File: config.mk
export PLATFORM = ihp-sg13g2
export DESIGN_NAME = curtain_motor_ctrl
export DESIGN_NICKNAME = d
export VERILOG_FILES = /design/src/rtl/curtain_motor_ctrl.sv
export SDC_FILE = /design/constraint.sdc
export NUM_CORES = 1
export LEC_CHECK = 0
export ABC_AREA = 1
export BUFFER_PORTS_ARGS = -buffer_cell sg13g2_buf_2
export CAP_MARGIN = 20
export CORE_MARGIN = 20
export CORE_UTILIZATION = 58
export DETAILED_ROUTE_END_ITERATION = 8
export MAX_ROUTING_LAYER = Metal4
export PLACE_DENSITY = 0.84
export SETUP_SLACK_MARGIN = 0.1
export SYNTH_ARGS = -nofsm -noshare
export SYNTH_HDL_FRONTEND = slang
export SYNTH_SLANG_ARGS = --single-unit
File: constraint.sdc
create_clock -name clk -period 1.72 [get_ports clk]
set_input_delay 0.172 -clock clk [delete_from_list [all_inputs] [get_ports clk]]
set_output_delay 0.172 -clock clk [all_outputs]
set_load 0.02 [all_outputs]
File: src/rtl/curtain_motor_ctrl.sv
// Curtain motor H-bridge controller: decodes the PIO command word, debounces the
// end-of-travel switches and enforces dead time, run timeout and sensor-fault lockout.
module curtain_motor_ctrl #(
    parameter int DEADTIME_CYC = 50000,
    parameter int DEBOUNCE_CYC = 250000,
    parameter int MAX_RUN_CYC  = 1500000000,
    parameter int CNT_W        = 32
) (
    input  logic       clk,
    input  logic       reset,
    input  logic [2:0] cmd,
    input  logic       lim_open_raw,
    input  logic       lim_closed_raw,
    output logic       motor_open,
    output logic       motor_close,
    output logic [3:0] status
);

    typedef enum logic [2:0] {IDLE, DEAD, OPENING, CLOSING, FAULT} state_t;

    localparam logic [CNT_W-1:0] DEAD_LAST = CNT_W'(DEADTIME_CYC - 1);
    localparam logic [CNT_W-1:0] DEB_LAST  = CNT_W'(DEBOUNCE_CYC - 1);
    localparam logic [CNT_W-1:0] RUN_LAST  = CNT_W'(MAX_RUN_CYC - 1);
    localparam logic [CNT_W-1:0] CNT_MAX   = '1;

    // Index 0 is the fully-open switch, index 1 the fully-closed switch.
    logic [1:0]       lim_raw;
    logic [1:0]       sync_1;
    logic [1:0]       sync_2;
    logic [1:0]       lim_deb;
    logic [CNT_W-1:0] deb_cnt [2];

    logic             at_open;
    logic             at_closed;
    logic             req_open;
    logic             req_close;
    logic             sensor_fault;

    state_t           state;
    state_t           next_state;
    logic             target_open;
    logic [CNT_W-1:0] state_cnt;

    assign lim_raw = {lim_closed_raw, lim_open_raw};

    always_ff @(posedge clk) begin
        if (reset) begin
            sync_1  <= '0;
            sync_2  <= '0;
            lim_deb <= '0;
            for (int i = 0; i < 2; i++) begin
                deb_cnt[i] <= '0;
            end
        end else begin
            sync_1 <= lim_raw;
            sync_2 <= sync_1;
            for (int i = 0; i < 2; i++) begin
                if (sync_2[i] == lim_deb[i]) begin
                    deb_cnt[i] <= '0;
                end else if (deb_cnt[i] >= DEB_LAST) begin
                    lim_deb[i] <= sync_2[i];
                    deb_cnt[i] <= '0;
                end else begin
                    deb_cnt[i] <= deb_cnt[i] + CNT_W'(1);
                end
            end
        end
    end

    assign at_open      = lim_deb[0];
    assign at_closed    = lim_deb[1];
    assign req_open     = (cmd == 3'b101);
    assign req_close    = (cmd == 3'b110);
    assign sensor_fault = at_open & at_closed;

    // One counter serves dead time and run time; it restarts on every state change.
    always_ff @(posedge clk) begin
        if (reset) begin
            state       <= IDLE;
            target_open <= 1'b0;
            state_cnt   <= '0;
        end else begin
            state <= next_state;
            if (state == IDLE && next_state == DEAD) begin
                target_open <= req_open;
            end
            if (next_state != state) begin
                state_cnt <= '0;
            end else if (state_cnt != CNT_MAX) begin
                state_cnt <= state_cnt + CNT_W'(1);
            end
        end
    end

    always_comb begin
        next_state = state;
        case (state)
            IDLE: begin
                if (req_open && !at_open) begin
                    next_state = DEAD;
                end else if (req_close && !at_closed) begin
                    next_state = DEAD;
                end
            end
            DEAD: begin
                if (target_open ? !req_open : !req_close) begin
                    next_state = IDLE;
                end else if (state_cnt >= DEAD_LAST) begin
                    next_state = target_open ? OPENING : CLOSING;
                end
            end
            OPENING: begin
                if (at_open || !req_open) begin
                    next_state = IDLE;
                end else if (state_cnt >= RUN_LAST) begin
                    next_state = FAULT;
                end
            end
            CLOSING: begin
                if (at_closed || !req_close) begin
                    next_state = IDLE;
                end else if (state_cnt >= RUN_LAST) begin
                    next_state = FAULT;
                end
            end
            FAULT: begin
                if (!cmd[2]) begin
                    next_state = IDLE;
                end
            end
            default: next_state = IDLE;
        endcase
        // Both switches made at once cannot be real travel, so lock out regardless.
        if (sensor_fault) begin
            next_state = FAULT;
        end
    end

    always_comb begin
        motor_open  = (state == OPENING);
        motor_close = (state == CLOSING);
        status      = {state == FAULT,
                       (state == DEAD) || (state == OPENING) || (state == CLOSING),
                       at_open,
                       at_closed};
    end

endmodule

# Word level (Yosys, flattened, before mapping)
# Memory sizes are Yosys's and may differ from the RTL's.
# Cells that the tools add are included.
dict set report word_totals {
  reg_bits 42
  ramBits 64
  output_inout_bits 6
  mem_count 1
  word_cells 92
}
# name depth word_bits read_ports rd_clocked_by_memory_dff wr line
set memory_table {}
lappend memory_table {deb_cnt 2 32 2 0 2 31} ;# logic [CNT_W-1:0] deb_cnt [2];
dict set report op_classes {
  n_bitwise 9
  n_mux 42
  n_reduce_logical 15
  magnitude_cmp 4
  eq_ne 11
  addsub 3
}
# op n
set ops {}
lappend ops {{$mux 32} 6}
lappend ops {{$add 32x1->32 const B} 3}
lappend ops {{$ge 32x18->1 const B} 2}
lappend ops {{$ge 32x16->1 const B} 1}
lappend ops {{$ge 32x31->1 const B} 1}
lappend ops {{$ne 32x32->1 const B} 1}
lappend ops {{$mux 3} 9}
lappend ops {{$mux 1} 26}
lappend ops {{$pmux 3 s5} 1}
lappend ops {{$eq 3x3->1 const B} 3}
lappend ops {{$eq 3x1->1 const B} 2}
lappend ops {{$eq 3x2->1 const B} 2}
lappend ops {{$or 1x1->1} 6}
lappend ops {{$logic_not 1->1} 4}
lappend ops {{$logic_or 1x1->1} 4}
lappend ops {{$reduce_and 2->1} 2}
lappend ops {{$logic_and 1x1->1} 3}
lappend ops {{$logic_not 3->1} 1}
lappend ops {{$ne 3x3->1} 1}
lappend ops {{$eq 1x1->1} 2}
lappend ops {{$not 1->1} 2}
lappend ops {{$reduce_or 2->1} 1}
lappend ops {{$and 1x1->1} 1}

# Longest topological paths before layout
# Gate-level depths: netlist (run 1).
dict set report depth {
  ltp_word 8
  ltp_mapped 19
}

# Worst setup path after synthesis (run 1)
# No wires, ideal clock.
dict set report synth_path {
  kind {flip-flop to flip-flop}
  from {reg state_cnt[6]}
  to {reg state_cnt[26]}
  setup_time_ns 0.125
  setup_slack_ns 0.202
  t_arrival_ns 1.393
  stages_incl_launch_ff 14
  cell_sequence {dfrbpq_1 > nand2_1 > nor2_2 > nand2_2 > inv_2 > nand2_1 > nor3_2 > nand3_1 > buf_4 > nand4_1 > nor3_2 > nand3_1 > and2_1 > nor3_2}
}
dict set report synth_between {
  elab_chain_cells 7
}
# item line
set synth_rtl {}
lappend synth_rtl {{start: declaration} 42} ;# logic [CNT_W-1:0] state_cnt;
lappend synth_rtl {{start signal: assignment} 90} ;# state_cnt <= state_cnt + CNT_W'(1);
lappend synth_rtl {{$ge 32x31->1 / $ge 32x16->1 (equally long branches)} {115, 122, 108}}
lappend synth_rtl {{$mux 3 (on tied branches)} {115, 122, 108}}
lappend synth_rtl {{$mux 3 (on tied branches)} {120, 106, 113}}
lappend synth_rtl {{$pmux 3 s5} 97} ;# case (state)
lappend synth_rtl {{$mux 3} 134} ;# if (sensor_fault) begin
lappend synth_rtl {{$ne 3x3->1} 87} ;# if (next_state != state) begin
lappend synth_rtl {{$reduce_or 2->1 (no line)} --}
# Several ways; a longest one is shown, not always the timed one.
# A chain may end at the register's enable or synchronous reset.

# Worst setup path after layout (run 1)
dict set report layout_path {
  from {reg state_cnt[0]}
  to {reg state_cnt[27]}
}
# The elaborated chain is that of the path after synthesis.

==> results of run 1 <==
==> placed cells by master, fill, tap and decap left out, drive strengths merged <==
cell,synthesis,routed
buf,9,129
tiehi,1,106
dfrbpq,106,106
nor2,82,82
inv,75,81
nand2,73,73
nor3,64,64
tielo,1,28
a21oi,28,28
nand3,21,21
nand4,14,14
o21ai,12,12
nor4,12,12
xnor2,8,8
nor2b,8,8
nand2b,7,7
and2,4,4
dlygate4sd3,0,4
xor2,3,3
or4,2,2
nand3b,2,2
or2,2,2
and3,2,2
a21o,1,1
==> per-layer routing <==
metal	vias to the layer above	part of all wire (%)	GRT usage (%)
Metal1	2222	-	-
Metal4	0	5.6	0.06848
Metal3	174	37	10.14
Metal2	1898	57	20.07
Metal5	-	0	-
==> power groups by stage <==
stage                     clock (W)  sequential, W  combinational, W
after floorplan                   0        0.00340         0.0000654
after global placement            0        0.00340         0.0000852
after detailed placement          0        0.00340         0.0000872
after CTS                   0.00131        0.00337         0.0000948
after global routing        0.00140        0.00337          0.000156
final                       0.00129        0.00337          0.000142
==> flip-flops by register name, summed over array words and instances, names as in the netlist <==
register / cells
deb_cnt: 64
state_cnt: 32
state: 3
sync_1: 2
target_open: 1
lim_deb: 2
sync_2: 2
==> cell type report <==
| type | count | area, um^2 | share of cell area (%) |
|---|---|---|---|
| Timing Repair Buffer | 116 | 1092 | 9.430 |
| Clock inverter | 6 | 32.66 | 0.2820 |
| Multi-Input combinational cell | 345 | 3447 | 29.76 |
| Inverter | 75 | 430.0 | 3.712 |
| Clock buffer | 17 | 391.9 | 3.383 |
| Tie cell | 134 | 972.5 | 8.396 |
| Sequential cell | 106 | 5216 | 45.03 |
==> cells by family after synthesis <==
group,after synthesis,share of synthesized area (%)
AND/OR/NAND/NOR,293,29.29
flip-flops,106,58.61
buffers and inverters,84,5.898
AO/OA/AOI/OAI,41,4.239
XOR/XNOR,11,1.802
other,2,0.1638
==> final timing paths <==
kind,cells past startpoint,start,slack (ns),to
setup reg to reg,11,state_cnt[0],0.01,state_cnt[27]
setup / recovery,11,state_cnt[0],0.01,state_cnt[27]
hold reg to reg,1,deb_cnt[0][0],0.27,deb_cnt[0][0]
hold / removal,3,cmd[0],0.08,target_open
==> metrics by stage <==
| stage | total power (W) | setup TNS, ns |
|---|---|---|
| floorplan | 0.003467 | 0 |
| global placement | 0.003487 | 0 |
| detailed placement | 0.003492 | 0 |
| CTS | 0.004775 | 0 |
| global route | 0.004927 | -1.499 |
| finish | 0.004805 | 0 |
==> worst reg2reg max path, stage delays in order, from the launching register on <==
cell and delay, ns:
dfrbpq_2 0.20, nand2_2 0.07, nor2_2 0.10, buf_2 0.11, nand4_1 0.14, nor3_2 0.14
nand4_1 0.17, nor3_2 0.14, nand4_1 0.20, nor3_2 0.14, nand2_2 0.09, a21oi_2 0.08
==> repair_timing <==
action                     in CTS  in global routing
hold endpoints to repair        2                  2
resized for setup              15                 93
setup buffers                  31                 45
setup endpoints to repair      44                 66
pin swaps                      20                 41
hold buffers                    3                  1
==> run_results.csv, run 1 <==
group,metric,value,unit
status,status,"finished, violations left",
status,violations,"max-fanout violations",
timing,skew,0.005748,ns
clock_tree,clockRootBuffer,"buf_4",
clock_tree,clock_latency,0.34,ns
yosys,synthTopCellsByArea,"dfrbpq_1 (59%), nor2_1 (6.2%), nor3_1 (5.6%)",
worst_setup_path,setup.worst_path.end_class,"flip-flop",
power_and_ir_drop,power_density,414.9,nW/um^2
power_and_ir_drop,p_sw,0.0006751,W
routing,vias,4294,
yosys,ys_ff_latch,106,
job,maxCapViolations,0,
clock_tree,cts.clk_slew.worst_paths,0.04,ns
clock_tree,cts_tree,"built",
routing,wirelength,15670,um
worst_setup_path,critPathBufInv,1,
finish,drive_above_1_share,19.77,%
routing,dr.first_iter.drc_count,297,
clock_tree,cts_max_level,4,
routing,ant_nets,0,
yosys,yosys.area.top_type,"dfrbpq_1",
worst_hold_path,hold_path_class,"primary input to flip-flop",
timing,slew_violations,0,
routing,wl_metal3,5801,um
worst_setup_path,cp-start-kind,"flip-flop",
routing,routed_via_density,5.374,
yosys,synthTopCellsByCount,"dfrbpq_1 (106), nor2_1 (76), inv_1 (73)",
global_routing,grt_pass1_wl,22540,um
power_and_ir_drop,power_frac_clock,26.9,%
power_and_ir_drop,seq_power_share,70.2,%
global_routing,antenna_found_initial,0,
timing,setup_ws,0.01443,ns
timing,finalCritPeriodShare,99.16,%
placement,hpwl,9860,um
floorplan,die_y,163.6,um
power_and_ir_drop,swShare,14.05,%
timing,hold_violations,0,
power_and_ir_drop,ir_worst_vdd,7.849,mV
worst_setup_path,cp_max_fo,3,
floorplan,dieWidth,163.6,um
worst_setup_path,cp.required,1.94,ns
yosys,syn_area_per_cell,16.50,um^2
finish,finalNonFillerCells,799,
finish,utilization,80.13,%
finish,final_area,11580,um^2
floorplan,dieArea,26760,um^2
finish,antenna_cells,0,
floorplan,io_pins,13,
finish,area_growth,30.74,%
placement,portBuffers,12,
worst_setup_path,slowest_stage,"dfrbpq_2",
placement,placed_cell_area,10020,um^2
yosys,syn_inst,537,
clock_tree,cts-buffers-inserted,17,
floorplan,initial_core_util,61.29,%
global_routing,grt_use_total,10.10,%
worst_setup_path,crit_type,"flip-flop to flip-flop",
timing,fin_hold_ws,0.07698,ns
floorplan,rows,31,
routing,route.metal4.wl,882,um
global_routing,grt_max_degree,17,
yosys,yosysMostFrequentCell,"dfrbpq_1",
global_routing,grt_overflow,0,
routing,drc_errors,0,
timing,fin_crit,1.706,ns
worst_setup_path,path_delay_family,"simple AND/OR/NAND/NOR gates",
yosys,ys_seq_area_share,58.61,%
worst_setup_path,slowest_delay,0.20,ns
routing,post_drt_wl_per_cell,19.61,um
placement,pre_cts_ws,0.02540,ns
yosys,synthDominantCellAreaShare,58.61,%
finish,n_fill_cell,542,
timing,worst_pin_slew,0.3086,ns
routing,metal2Wirelength,8984,um
floorplan,core,14460,um^2
finish,nNetsFinal,802,
floorplan,nWellTaps,0,
placement,placed_cells,696,
timing,fmaxAchievable,586.3,MHz
timing,rsz0062_at_grt,"true",
yosys,netlist_area,8860,um^2
timing,setup_violations,0,
clock_tree,cts_sinks,106,
worst_setup_path,crit_chain,"nand2_2 > nor2_2 > buf_2 > nand4_1 > nor3_2 > nand4_1 > nor3_2 > nand4_1 > nor3_2 > nand2_2 > a21oi_2",
timing,drv_fanout,1,
power_and_ir_drop,pwr-share-comb,3.0,%
yosys,yosysUniqueCellTypes,30,
power_and_ir_drop,p_int,0.004130,W
yosys,synth_ff_type,"dfrbpq_1",
global_routing,grt_pass1_vias,3955,
worst_setup_path,cp.arrival,1.92,ns
timing,slew_headroom,87.69,%
placement,place_congestion,0.6122,
routing,drt_pass1_iterations,5,
clock_tree,max-clock-path-buffers,2,
power_and_ir_drop,p_leak,252.7,nW
yosys,yosys_warnings,1,
Power figures use the tool's default switching activity.
==> inputs of run 2 (changes only) <==
--- a/config.mk
+++ b/config.mk
@@ -9,10 +9,11 @@
 export BUFFER_PORTS_ARGS = -buffer_cell sg13g2_buf_2
 export CAP_MARGIN = 20
 export CORE_MARGIN = 20
-export CORE_UTILIZATION = 58
+export CORE_UTILIZATION = 61
 export DETAILED_ROUTE_END_ITERATION = 8
 export MAX_ROUTING_LAYER = Metal4
-export PLACE_DENSITY = 0.84
+export PLACE_DENSITY = 0.88
+export RECOVER_POWER = 25
 export SETUP_SLACK_MARGIN = 0.1
 export SYNTH_ARGS = -nofsm -noshare
 export SYNTH_HDL_FRONTEND = slang
==> run 2 against run 1 <==
- the flow finishes with violations (max-fanout violations, negative setup slack)
- maximum frequency down 3.1%
- via count up 8.6%
- final cell count down 0.63%
- sequential power about the same
- clock skew down 0.0019 ns
- register-to-register slack worse by 0.05 ns
- critical endpoint is now state_cnt[16]
- largest cell class unchanged
==> run_results.csv, run 2 (synthesized netlist as in run 1, its figures left out) <==
group,metric,value,unit
timing,worst_pin_slew,0.2915,ns
timing,fin_crit,1.760,ns
timing,hold_violations,0,
routing,dr.first_iter.drc_count,413,
finish,finalNonFillerCells,794,
routing,ant_nets,0,
routing,wl_metal3,6372,um
timing,drv_fanout,1,
finish,mostFrequentLayoutCells,"tiehi (106), buf_1 (86), dfrbpq_1 (82)",
placement,place_congestion,0.6081,
global_routing,grt_max_degree,17,
floorplan,rows,31,
finish,antenna_cells,0,
floorplan,io_pins,13,
worst_setup_path,crit_chain,"nand3_1 > nor2_2 > nand3_1 > nor3_2 > nand3_1 > buf_4 > inv_1 > nor2_1 > nand2_1 > nor2b_2 > nand2_1 > inv_2 > nand3_1 > inv_1 > nor2_1 > nor3_2",
job,maxCapViolations,0,
finish,final_common_cell,"tiehi",
power_and_ir_drop,ir_worst_vdd,4.552,mV
timing,setup_ws,-0.04012,ns
worst_setup_path,r2r-start,"state_cnt[13]",
routing,vias,4662,
routing,route.metal4.wl,2120,um
power_and_ir_drop,p_leak,238.5,nW
worst_setup_path,cp-start-kind,"flip-flop",
clock_tree,cts.clk_slew.worst_paths,0.04,ns
worst_setup_path,reg2reg_depth,16,
routing,metal2Wirelength,9770,um
finish,final_area,11540,um^2
floorplan,nWellTaps,0,
clock_tree,cts_sinks,106,
worst_hold_path,min-delay-start,"reset",
worst_setup_path,timing.rr.end,"state_cnt[16]",
timing,rsz0062_at_grt,"true",
placement,placed_cells,696,
placement,pre_cts_ws,-0.09441,ns
finish,drive_above_1_share,20.28,%
worst_hold_path,hold_path_class,"primary input to flip-flop",
routing,drt_pass1_iterations,4,
clock_tree,cts_max_level,4,
routing,routed_via_density,5.872,
worst_setup_path,cp-startpoint,"state_cnt[13]",
status,violations,"max-fanout violations, negative setup slack",
finish,n_fill_cell,480,
routing,wirelength,18260,um
floorplan,dieArea,25770,um^2
finish,area_growth,30.25,%
global_routing,grt_pass1_wl,22440,um
clock_tree,cts-buffers-inserted,17,
timing,skew,0.003867,ns
worst_setup_path,cp.arrival,1.98,ns
worst_setup_path,critPathCapture,"state_cnt[16]",
finish,largest_register,"deb_cnt",
worst_setup_path,path_delay_family,"simple AND/OR/NAND/NOR gates",
global_routing,antenna_found_initial,0,
placement,portBuffers,12,
worst_setup_path,worst_path_most_repeated_cell,"nand3_1",
clock_tree,clock_latency,0.34,ns
timing,slew_violations,0,
worst_setup_path,cp_max_fo,7,
power_and_ir_drop,power_density,418.3,nW/um^2
clock_tree,clockRootBuffer,"buf_4",
routing,drc_errors,0,
global_routing,grt_use_total,10.21,%
worst_setup_path,setup.worst_path.end_class,"flip-flop",
routing,post_drt_wl_per_cell,23.00,um
finish,largest_registers,"deb_cnt x64, state_cnt x32, state x3",
global_routing,grt_pass1_vias,3871,
clock_tree,max-clock-path-buffers,2,
placement,hpwl,9827,um
worst_setup_path,slowest_delay,0.24,ns
worst_setup_path,crit_type,"flip-flop to flip-flop",
power_and_ir_drop,total_power,0.004827,W
clock_tree,cts_tree,"built",
finish,largest_reg_flops,64,
global_routing,grt_overflow,0,
worst_setup_path,slowest_stage,"dfrbpq_2",
floorplan,core,14060,um^2
worst_setup_path,critPathBufInv,4,
finish,nNetsFinal,797,
timing,slew_headroom,88.38,%
timing,fmaxAchievable,568.1,MHz
floorplan,initial_core_util,63.01,%
worst_setup_path,cp.required,1.94,ns
timing,fin_tns_setup,-0.2067,ns
timing,finalCritPeriodShare,102.3,%
worst_setup_path,rrSetupSlack,-0.04,ns
status,status,"finished, violations left",
timing,setup_violations,12,
floorplan,dieWidth,160.5,um
floorplan,die_y,160.5,um
placement,placed_cell_area,10070,um^2
worst_setup_path,worstSetupPathDepth,16,
## run 2: cell types whose count changed in the layout (fill, tap and decap cells not counted), moves of 2 or more
cell | previous run | this run
dlygate4sd3_1 | 4 | 2
nor2_2 | 16 | 23
buf_2 | 29 | 14
buf_4 | 3 | 5
dfrbpq_2 | 13 | 24
dfrbpq_1 | 93 | 82
buf_1 | 76 | 86
inv_4 | 2 | 0
nor2_1 | 66 | 59
## run 2: worst register-to-register path: cells and delay by family (launching register included)
family                 cells  stage delay [ns]
flip-flops                 1             0.24
buffers and inverters      4             0.31
AND/OR/NAND/NOR           12             1.11
## run 2: repair_timing
item                                    4_1_cts  5_1_grt
resized for setup                            14       92
pin swaps                                     8       35
hold buffers                                  2        0
endpoints found under the setup margin       42       66
endpoints found under the hold margin         2        0
setup buffers                                23       50
## run 2: layout make-up
| type | count | area [um^2] | area share (%) |
|---|---|---|---|
| flip-flops and latches | 106 | 5236 | 45.38 |
| inverters | 75 | 420.9 | 3.648 |
| multi-input cells | 345 | 3460 | 29.98 |
| tie cells | 134 | 972.5 | 8.428 |
| repair buffers | 111 | 1025 | 8.884 |
| clock buffers | 17 | 391.9 | 3.396 |
| clock inverters | 6 | 32.66 | 0.2830 |
## run 2: layer usage
layer / vias to the layer above / part of all wire [%] / GRT usage, %
Metal4: 0 / 12 / 0.08790
Metal3: 368 / 35 / 9.997
Metal2: 2081 / 53 / 20.60
Metal5: - / 0 / -
Metal1: 2213 / - / -
## run 2: worst min-delay path by stage
stage                          endpoint  slack [ns]  cells after the start
after global placement        sync_2[1]        0.25                      1
after detailed placement      sync_2[1]        0.26                      1
after floorplan           deb_cnt[1][0]        0.25                      1
after global routing          sync_1[1]       0.001                      2
final                         sync_2[1]        0.02                      2
after CTS                     sync_1[0]        0.01                      2
## run 2: report_power, final
part           internal, W  switching, W  total, W
registers          0.00336     0.0000124   0.00337
clock network     0.000713      0.000587   0.00130
logic            0.0000608     0.0000939  0.000155
total              0.00413      0.000694   0.00483
## run 2: per-stage QoR
| stage | hold WS [ns] | utilization (%) |
|---|---|---|
| 2_1_floorplan | 0.2456 | - |
| 3_3_place_gp | 0.2492 | 71.64 |
| 3_5_place_dp | 0.2614 | 71.64 |
| 4_1_cts | 0.01451 | 76.39 |
| 5_1_grt | 0.0009812 | 82.06 |
| 6_report | 0.02397 | 82.06 |
==> inputs of run 3 (changes only) <==
--- a/config.mk
+++ b/config.mk
@@ -15,6 +15,7 @@
 export PLACE_DENSITY = 0.88
 export RECOVER_POWER = 25
 export SETUP_SLACK_MARGIN = 0.1
+export SKIP_CTS_REPAIR_TIMING = 1
 export SYNTH_ARGS = -nofsm -noshare
 export SYNTH_HDL_FRONTEND = slang
 export SYNTH_SLANG_ARGS = --single-unit
==> run 3 against run 2 <==
- the flow still finishes with violations (max-fanout violations, negative setup slack)
- wire length shrank 5.3%
- hold slack gained 0.0070 ns
- sequential cell count is the same
- final area shrank 0.22%
- via count shrank 2.8%
- register-to-register slack lost 0.16 ns
- critical path depth shrank 3
==> run_results.csv, run 3 (synthesized netlist as in run 1, its figures left out) <==
group,metric,value,unit
finish,area_growth,29.96,%
timing,setup_violations,33,
clock_tree,cts_max_level,4,
status,violations,"max-fanout violations, negative setup slack",
finish,nNetsFinal,795,
clock_tree,clockRootBuffer,"buf_4",
worst_setup_path,cp-start-kind,"flip-flop",
floorplan,rows,31,
floorplan,initial_core_util,63.01,%
power_and_ir_drop,p_leak,240.3,nW
placement,placed_cells,696,
placement,placed_cell_area,10070,um^2
worst_setup_path,crit_chain,"inv_2 > nand4_1 > nor4_2 > nand2_2 > nand3_1 > nand2_2 > nand2_2 > a21oi_2 > nor2_2 > nand2_2 > buf_8 > buf_4 > nor3_1",
worst_hold_path,min-delay-start,"reset",
floorplan,dieArea,25770,um^2
clock_tree,cts_sinks,106,
job,maxCapViolations,0,
routing,drc_errors,0,
routing,vias,4531,
timing,slew_violations,0,
worst_setup_path,crit_type,"flip-flop to flip-flop",
global_routing,grt_pass1_vias,3798,
timing,fin_crit,1.920,ns
clock_tree,clock_latency,0.33,ns
routing,routed_via_density,5.721,
finish,largest_reg_flops,64,
finish,antenna_cells,0,
worst_hold_path,hold_path_class,"primary input to flip-flop",
routing,wirelength,17300,um
worst_setup_path,path_delay_family,"simple AND/OR/NAND/NOR gates",
floorplan,io_pins,13,
worst_hold_path,whs_path_depth,2,
routing,post_drt_wl_per_cell,21.84,um
timing,skew,0.004233,ns
worst_setup_path,setup.worst_path.end_class,"flip-flop",
timing,fin_hold_ws,0.03096,ns
finish,final_common_cell,"tiehi",
routing,dr.first_iter.drc_count,339,
routing,ant_nets,0,
worst_setup_path,worst_path_most_repeated_cell,"nand2_2",
worst_setup_path,r2r-start,"state_cnt[29]",
placement,hpwl,9827,um
power_and_ir_drop,power_density,416.5,nW/um^2
worst_setup_path,cp_max_fo,6,
timing,finalCritPeriodShare,111.6,%
finish,mostFrequentLayoutCells,"tiehi (106), buf_1 (85), dfrbpq_1 (80)",
placement,portBuffers,12,
global_routing,antenna_found_initial,0,
global_routing,grt_pass1_wl,21520,um
finish,finalNonFillerCells,792,
placement,pre_cts_ws,-0.09441,ns
timing,hold_violations,0,
worst_setup_path,cp.arrival,2.12,ns
finish,drive_above_1_share,21.59,%
finish,n_fill_cell,483,
finish,largest_registers,"deb_cnt x64, state_cnt x32, state x3",
floorplan,dieWidth,160.5,um
routing,drt_pass1_iterations,5,
global_routing,grt_overflow,0,
timing,rsz0062_at_grt,"true",
clock_tree,cts_tree,"built",
worst_setup_path,slowest_delay,0.38,ns
status,status,"finished, violations left",
clock_tree,cts.clk_slew.worst_paths,0.04,ns
worst_setup_path,rrSetupSlack,-0.20,ns
worst_setup_path,slowest_stage,"nand4_1",
worst_setup_path,timing.rr.end,"state_cnt[18]",
clock_tree,cts-buffers-inserted,17,
global_routing,grt_max_degree,17,
clock_tree,max-clock-path-buffers,2,
timing,setup_ws,-0.1995,ns
timing,worst_pin_slew,0.4155,ns
worst_hold_path,hold_end,"sync_1[0]",
global_routing,grt_use_total,9.788,%
timing,slew_headroom,83.43,%
power_and_ir_drop,total_power,0.004796,W
timing,drv_fanout,1,
worst_setup_path,critPathBufInv,3,
power_and_ir_drop,ir_worst_vdd,7.797,mV
placement,place_congestion,0.6081,
worst_setup_path,cp.required,1.92,ns
finish,largest_register,"deb_cnt",
floorplan,nWellTaps,0,
floorplan,core,14060,um^2
timing,fmaxAchievable,521.0,MHz
finish,final_area,11510,um^2
worst_setup_path,reg2reg_depth,13,
floorplan,die_y,160.5,um
run 3: cell types whose count changed in the layout (fill, tap and decap cells not counted), moves of 2 or more:
cell,before,now
dfrbpq_1,82,80
a21oi_1,22,25
a21oi_2,6,3
inv_2,7,14
nand2_1,49,44
dfrbpq_2,24,26
buf_8,18,21
buf_2,14,12
inv_1,74,66
buf_16,3,1
nand2_2,24,29
run 3: where the power goes:
group | switching (W) | internal [W]
Clock | 0.000576 | 0.000712
Combinational | 0.0000835 | 0.0000511
Sequential | 0.0000124 | 0.00336
Total | 0.000672 | 0.00412
run 3: worst max path at each step:
stage | from | depth (start not counted) | slack [ns] | end
2_1_floorplan | state_cnt[6] | 13 | 0.20 | state_cnt[26]
3_3_place_gp | deb_cnt[0][0] | 14 | 0.07 | deb_cnt[0][4]
3_5_place_dp | deb_cnt[0][0] | 14 | -0.09 | deb_cnt[0][2]
4_1_cts | deb_cnt[0][0] | 14 | -0.10 | deb_cnt[0][2]
5_1_grt | state_cnt[29] | 13 | -0.27 | state_cnt[3]
6_report | state_cnt[29] | 13 | -0.20 | state_cnt[18]
run 3: layout make-up:
type                    instances  area (um^2)  share of cell area (%)
inverters                      75        439.1                   3.813
multi-input cells             345         3458                   30.03
clock inverters                 6        32.66                  0.2836
clock buffers                  17        391.9                   3.404
repair buffers                109        979.8                   8.509
tie cells                     134        972.5                   8.446
flip-flops and latches        106         5240                   45.51
run 3: through the flow:
step	setup TNS, ns	utilization (%)
3_3_place_gp	0	71.64
4_1_cts	-0.6551	74.66
5_1_grt	-8.262	81.88
6_report	-5.312	81.88
3_5_place_dp	-0.3128	71.64
2_1_floorplan	0	-
run 3: metal layers:
metal / global-route usage [%] / share of wire (%) / vias to the layer above / wire length, um
Metal2: 19.15 / 54 / 2003 / 9333
Metal4: 0.1934 / 11 / 0 / 1879
Metal5: - / 0 / - / 0
Metal3: 9.970 / 35 / 322 / 6087
Metal1: - / - / 2206 / -
